===== config.mk =====
export PLATFORM = asap7
export DESIGN_NAME = key_evt_queue
export DESIGN_NICKNAME = d
export VERILOG_FILES = /design/src/rtl/key_evt_queue_pkg.sv /design/src/rtl/key_evt_fifo.sv /design/src/rtl/key_evt_queue.sv
export SDC_FILE = /design/constraint.sdc
export NUM_CORES = 1
export LEC_CHECK = 0
export BUFFER_PORTS_ARGS = -buffer_cell BUFx3_ASAP7_75t_R
export CELL_PAD_IN_SITES_DETAIL_PLACEMENT = 1
export CELL_PAD_IN_SITES_GLOBAL_PLACEMENT = 2
export CORE_MARGIN = 2.5
export CORE_UTILIZATION = 35
export CORNER = BC
export CTS_BUF_LIST = BUFx16f_ASAP7_75t_R
export DETAILED_ROUTE_END_ITERATION = 10
export PLACE_DENSITY_LB_ADDON = 0.3
export SLEW_MARGIN = 20
export SYNTH_ARGS = -nofsm -noshare
export SYNTH_HDL_FRONTEND = slang
export SYNTH_SLANG_ARGS = --single-unit

===== constraint.sdc =====
# times in ps, capacitances in fF
create_clock -name CLK_LOW -period 218 [get_ports CLK_LOW]
set_input_delay 43.6 -clock CLK_LOW [delete_from_list [all_inputs] [get_ports CLK_LOW]]
set_output_delay 43.6 -clock CLK_LOW [all_outputs]
set_load 5 [all_outputs]

===== src/rtl/key_evt_queue_pkg.sv =====
// key_evt_queue_pkg: shared event-word layout, key status encodings and one-cold decode helper
package key_evt_queue_pkg;
    localparam int EVT_W        = 8;
    localparam int EVT_LONG_BIT = 7;
    localparam int EVT_CODE_MSB = 4;
    localparam int EVT_CODE_LSB = 0;
    localparam int N_ROWS       = 6;
    localparam int N_COLS       = 5;
    localparam int MAX_CODE     = 29;

    typedef enum logic [1:0] {
        STA_SHORT = 2'b00,
        STA_LONG  = 2'b11
    } key_sta_e;

    // Returns {exactly_one_zero, index_of_zero}; narrower vectors are padded with 1s.
    function automatic logic [3:0] cold_decode(input logic [N_ROWS-1:0] v);
        logic [2:0] idx;
        logic [2:0] zeros;
        idx   = '0;
        zeros = '0;
        for (int i = 0; i < N_ROWS; i++)
            if (!v[i]) begin
                idx   = 3'(i);
                zeros = zeros + 3'd1;
            end
        return {zeros == 3'd1, idx};
    endfunction
endpackage


===== src/rtl/key_evt_fifo.sv =====
// key_evt_fifo: synchronous FIFO of event words with push/pop and full/empty flags
module key_evt_fifo
    import key_evt_queue_pkg::*;
#(
    parameter int DEPTH = 8
) (
    input  logic             CLK_LOW,
    input  logic             RST,
    input  logic             push,
    input  logic             pop,
    input  logic [EVT_W-1:0] din,
    output logic [EVT_W-1:0] dout,
    output logic             full,
    output logic             empty
);
    localparam int AW = $clog2(DEPTH);

    logic [EVT_W-1:0] mem [DEPTH];
    logic [AW-1:0]    wr_ptr;
    logic [AW-1:0]    rd_ptr;
    logic [AW:0]      cnt;
    logic             do_push;
    logic             do_pop;

    always_comb begin
        empty   = cnt == '0;
        full    = cnt == (AW+1)'(DEPTH);
        do_pop  = pop & ~empty;
        // a full FIFO still takes a word when the head leaves on the same edge
        do_push = push & (~full | do_pop);
        dout    = empty ? '0 : mem[rd_ptr];
    end

    always_ff @(posedge CLK_LOW)
        if (do_push)
            mem[wr_ptr] <= din;

    always_ff @(posedge CLK_LOW) begin
        if (RST) begin
            wr_ptr <= '0;
            rd_ptr <= '0;
            cnt    <= '0;
        end else begin
            if (do_push)
                wr_ptr <= wr_ptr + AW'(1);
            if (do_pop)
                rd_ptr <= rd_ptr + AW'(1);
            cnt <= cnt + {{AW{1'b0}}, do_push} - {{AW{1'b0}}, do_pop};
        end
    end
endmodule


===== src/rtl/key_evt_queue.sv =====
// key_evt_queue: detects key-scanner events, decodes row/column to a key code and queues them
module key_evt_queue
    import key_evt_queue_pkg::*;
#(
    parameter int DEPTH = 8
) (
    input  logic             CLK_LOW,
    input  logic             RST,
    input  logic             KEY_INT,
    input  logic [1:0]       KEY_STA,
    input  logic [N_COLS-1:0] COLUM,
    input  logic [N_ROWS-1:0] ROW,
    output logic [EVT_W-1:0] EVT_DATA,
    output logic             EVT_VALID,
    input  logic             EVT_READY,
    output logic             EVT_IRQ,
    output logic             OVF,
    input  logic             OVF_CLR,
    output logic [7:0]       BAD_CNT
);
    logic              key_prev;
    logic              cap_vld;
    logic [1:0]        cap_sta;
    logic [N_COLS-1:0] cap_col;
    logic [N_ROWS-1:0] cap_row;
    logic              dec_vld;
    logic [EVT_W-1:0]  dec_word;
    logic [3:0]        row_dec;
    logic [3:0]        col_dec;
    logic              evt_ok;
    logic [EVT_W-1:0]  word;
    logic              full;
    logic              empty;
    logic              ovf_set;

    always_comb begin
        row_dec = cold_decode(cap_row);
        col_dec = cold_decode({1'b1, cap_col});
        evt_ok  = row_dec[3] & col_dec[3] & (cap_sta == STA_SHORT || cap_sta == STA_LONG);
        word    = '0;
        word[EVT_LONG_BIT] = cap_sta == STA_LONG;
        word[EVT_CODE_MSB:EVT_CODE_LSB] = {2'b00, row_dec[2:0]} * 5'd5 + {2'b00, col_dec[2:0]};
        // full implies a valid head, so READY alone tells whether the head leaves
        ovf_set = dec_vld & full & ~EVT_READY;
    end

    always_ff @(posedge CLK_LOW) begin
        if (RST) begin
            key_prev <= 1'b0;
            cap_vld  <= 1'b0;
            cap_sta  <= '0;
            cap_col  <= '0;
            cap_row  <= '0;
            dec_vld  <= 1'b0;
            dec_word <= '0;
            OVF      <= 1'b0;
            BAD_CNT  <= '0;
        end else begin
            key_prev <= KEY_INT;
            cap_vld  <= KEY_INT & ~key_prev;
            cap_sta  <= KEY_STA;
            cap_col  <= COLUM;
            cap_row  <= ROW;
            dec_vld  <= cap_vld & evt_ok;
            dec_word <= word;
            OVF      <= ovf_set | (OVF & ~OVF_CLR);
            if (cap_vld && !evt_ok && BAD_CNT != 8'hFF)
                BAD_CNT <= BAD_CNT + 8'd1;
        end
    end

    key_evt_fifo #(.DEPTH(DEPTH)) u_fifo (
        .CLK_LOW (CLK_LOW),
        .RST     (RST),
        .push    (dec_vld),
        .pop     (EVT_READY),
        .din     (dec_word),
        .dout    (EVT_DATA),
        .full    (full),
        .empty   (empty)
    );

    assign EVT_VALID = ~empty;
    assign EVT_IRQ   = EVT_VALID;
endmodule


==> flow_metrics.py <==
metrics = {
    "worst_setup_path": {
        "worstPathArrival_ps": 201,
        "crit_chain": "BUFx6f > BUFx6f > NAND2x1 > OA211x2 > OR3x1 > AND3x1 > BUFx3",
        "setup.worst_path.start_class": "flop",
        "crit_required_ps": 174,
        "cp_slowest_stage_delay_ps": 41,
        "critPathCaptureType": "output port",
        "cp_common_cell": "BUFx6f",
        "slowest_stage": "DFFHQNx2",
        "worst_r2r_endpoint": "BAD_CNT[2]",
        "rrSetupSlack_ps": 7,
        "critPathKind": "reg2out",
        "critPathMaxFanout": 7,
        "timing.rr.start": "cap_col[1]",
        "ff2ff_path_depth": 6,
    },
    "timing": {
        "rsz0062_at_grt": "true",
        "final-max-slew-violation-count": 0,
        "worst_slack_ps": -26.7,
        "tightest_slew_ps": 77.6,
        "skew_ps": 2.75,
        "max_freq_mhz": 4090,
        "setup_viol": 6,
        "slew_headroom_pct": 75.8,
        "final_hold_viol_count": 0,
        "min_period_ps": 245,
        "holdWs_ps": 16.3,
        "post-route-period-util_pct": 112,
    },
    "run_status": {
        "violations": "negative setup slack",
        "status": "finished with violations",
    },
    "grt": {
        "grt_pass1_wl_mm": 2.07,
        "grt_use_total_pct": 4.62,
        "grt_overflow": 0,
        "grt_max_degree": 31,
        "grt_pass1_vias": 4173,
    },
    "floorplanning": {
        "design.core.area_sq_um": 180,
        "die_h_um": 18.7,
        "fp.dieW_um": 18.7,
        "io_pins": 37,
        "die_area_sq_um": 349,
        "start_util_pct": 36.4,
        "rows": 49,
    },
    "finish": {
        "post-route-util_pct": 41.7,
        "finish.instance_area_sq_um": 75.1,
        "final_nets": 566,
        "final_cell_mix": "DFFHQNx1 (91), BUFx3 (53), INVx1 (52), NAND2x1 (50), AND2x2 (46)",
        "layout_commonest_cell": "DFFHQNx1",
        "drive_gt1_share_pct": 37.7,
        "area_growth_pct": 14.5,
        "antenna_cells": 0,
        "fillCellCount": 1099,
    },
    "route": {
        "drt_iter0_markers": 53,
        "drc": 0,
        "drtAntennaViolNets": 0,
        "dr.pass1.iters": 3,
        "route.detailed.wl_per_inst_um": 2.04,
        "routed_wl_mm": 1.33,
        "vias_per_cell": 6.47,
        "vias": 4199,
    },
    "power_and_ir_drop": {
        "max-vdd-ir-drop_mv": 7.59,
        "p_per_area_nw_per_um2": 25700,
        "static-leakage-power_nw": 54.6,
        "p_total_w": 0.00193,
    },
    "clock_network": {
        "clock_latency_ps": 38,
        "clock-root-buffer": "BUFx16f",
        "htreeDepth": 3,
        "clk_pin_slew_ps": 10,
        "cts_made_buffers": 9,
        "clkSinkCount": 92,
        "clk_path_buf_depth": 2,
        "cts_tree": "done",
    },
    "logic_synthesis": {
        "synthArstFlopShare_pct": 0,
        "syn_avg_cell_area_sq_um": 0.128,
        "synth-simple-area-share_pct": 27.3,
        "synth_flop_cell": "DFFHQNx1",
        "synth_adder_area_share_pct": 0.511,
        "netlist_instances": 511,
        "ys_ff_latch": 92,
        "ys.warnings.count": 1,
        "synth.distinct_cells": 37,
        "synth_comb_area_leader": "simple AND/OR/NAND/NOR gates",
        "syn_area_sq_um": 65.6,
        "seq_area_frac_synth_pct": 40.9,
        "synth_xor_area_share_pct": 3.74,
        "synth_compound_area_share_pct": 19.3,
    },
    "worst_hold_path": {
        "hold_depth": 2,
        "worstHoldStart": "KEY_INT",
        "holdPathEnd": "cap_vld",
        "hold_path_class": "in2reg",
    },
    "place": {
        "placed_cell_area_sq_um": 70.6,
        "portBuffers": 34,
        "gp_congestion": 0.517,
        "pre_cts_ws_ps": 2.89,
        "hpwl_um": 976,
    },
    "job": {
        "cap_violations": 0,
    },
}
## worst max-delay path, delay by kind of cell, from the launching register on
| family | cells | cell delay, ps |
|---|---|---|
| buf+inv | 3 | 52 |
| simple gates | 3 | 41 |
| compound gates | 1 | 27 |
| flops | 1 | 41 |
## how the worst max path moves through the flow
stage | start | to
finish | flop | EVT_DATA[0]
global route | flop | EVT_DATA[0]
CTS | flop | EVT_DATA[0]
detailed placement | cap_col[1] | BAD_CNT[2]
global placement | cap_col[1] | BAD_CNT[2]
floorplan | u_fifo.cnt[0] | u_fifo.cnt[2]
## where the power goes
group | switching, W | internal, W
Sequential | 0.0000257 | 0.000673
Clock | 0.000263 | 0.000425
Combinational | 0.000266 | 0.000280
## registers in the layout, summed over array words and instances (netlist names), 2 cells and up, named ones only
signal	flops
u_fifo.wr_ptr	3
cap_row	6
cap_sta	2
cap_col	5
u_fifo.mem	48
u_fifo.cnt	4
BAD_CNT	8
u_fifo.rd_ptr	3
dec_word	6
## per-stage QoR
step	instances	setup TNS (ps)
after detailed placement	628	0
after global placement	628	0
after global routing	649	-202
after CTS	643	-165
final	649	-154
after floorplan	512	-2.60
## routing by layer
metal | up-vias | routed length (um) | share of wire [%] | track usage [%]
M5 | 0 | 17 | 1.3 | 0.822
M6 | 0 | 0 | 0 | 0
M1 | 1754 | - | - | -
M2 | 2330 | 542 | 41 | 9.47
M4 | 19 | 105 | 7.9 | 2.76
M3 | 96 | 661 | 50 | 9.38
M7 | - | 0 | 0 | 0
## cell type report
| cell class | instances | area, sq um | share of cell area (%) |
|---|---|---|---|
| Tap cell | 98 | 2.86 | 3.81 |
| Tie cell | 2 | 0.0875 | 0.116 |
| Sequential cell | 92 | 26.8 | 35.7 |
| Clock inverter | 5 | 0.335 | 0.447 |
| Multi-Input combinational cell | 328 | 33.4 | 44.5 |
| Clock buffer | 10 | 3.21 | 4.27 |
| Timing Repair Buffer | 63 | 6.14 | 8.17 |
| Inverter | 51 | 2.23 | 2.97 |
## cell usage after synthesis, types with 2 or more instances
cell type  number  area share (%)
OR4x1           6            0.93
OR5x1           4            0.71
XNOR2x1         2            0.53
BUFx6f          3            0.67
XOR2x2          4            0.98
AND2x2         46             6.1
NAND2x1        50             6.7
AND4x1          6            0.93
INVx1          51             3.4
AND3x1         31             4.1
OA21x2         27             4.2
OR2x2           6            0.80
OAI21x1         7             1.2
XNOR2x2         8             2.0
NOR2x1         16             2.1
DFFHQNx1       92              41
AOI21x1        36             6.4
OR3x1          25             3.3
AO21x1         12             1.6
OA211x2        28             5.0
BUFx2          35             3.9
## timing repair
item / CTS / global route
cloned: 0 / 5
resized for setup: 2 / 14
pin swaps: 0 / 2
hold buffers: 0 / 0
setup endpoints to repair: 6 / 6
setup buffers: 0 / 1
endpoints found under the hold margin: 0 / 0
## kinds of logic (layout without fill, tap and decap cells)
family,Yosys count,count (layout)
AOI/OAI and AO/OA,113,113
xor gates and xnor gates,15,15
adders and majority gates,2,2
buffers and inverters,90,129
DFF,92,92
other,1,2
and+or+nand+nor,198,198
Power figures use the tool's default switching activity.
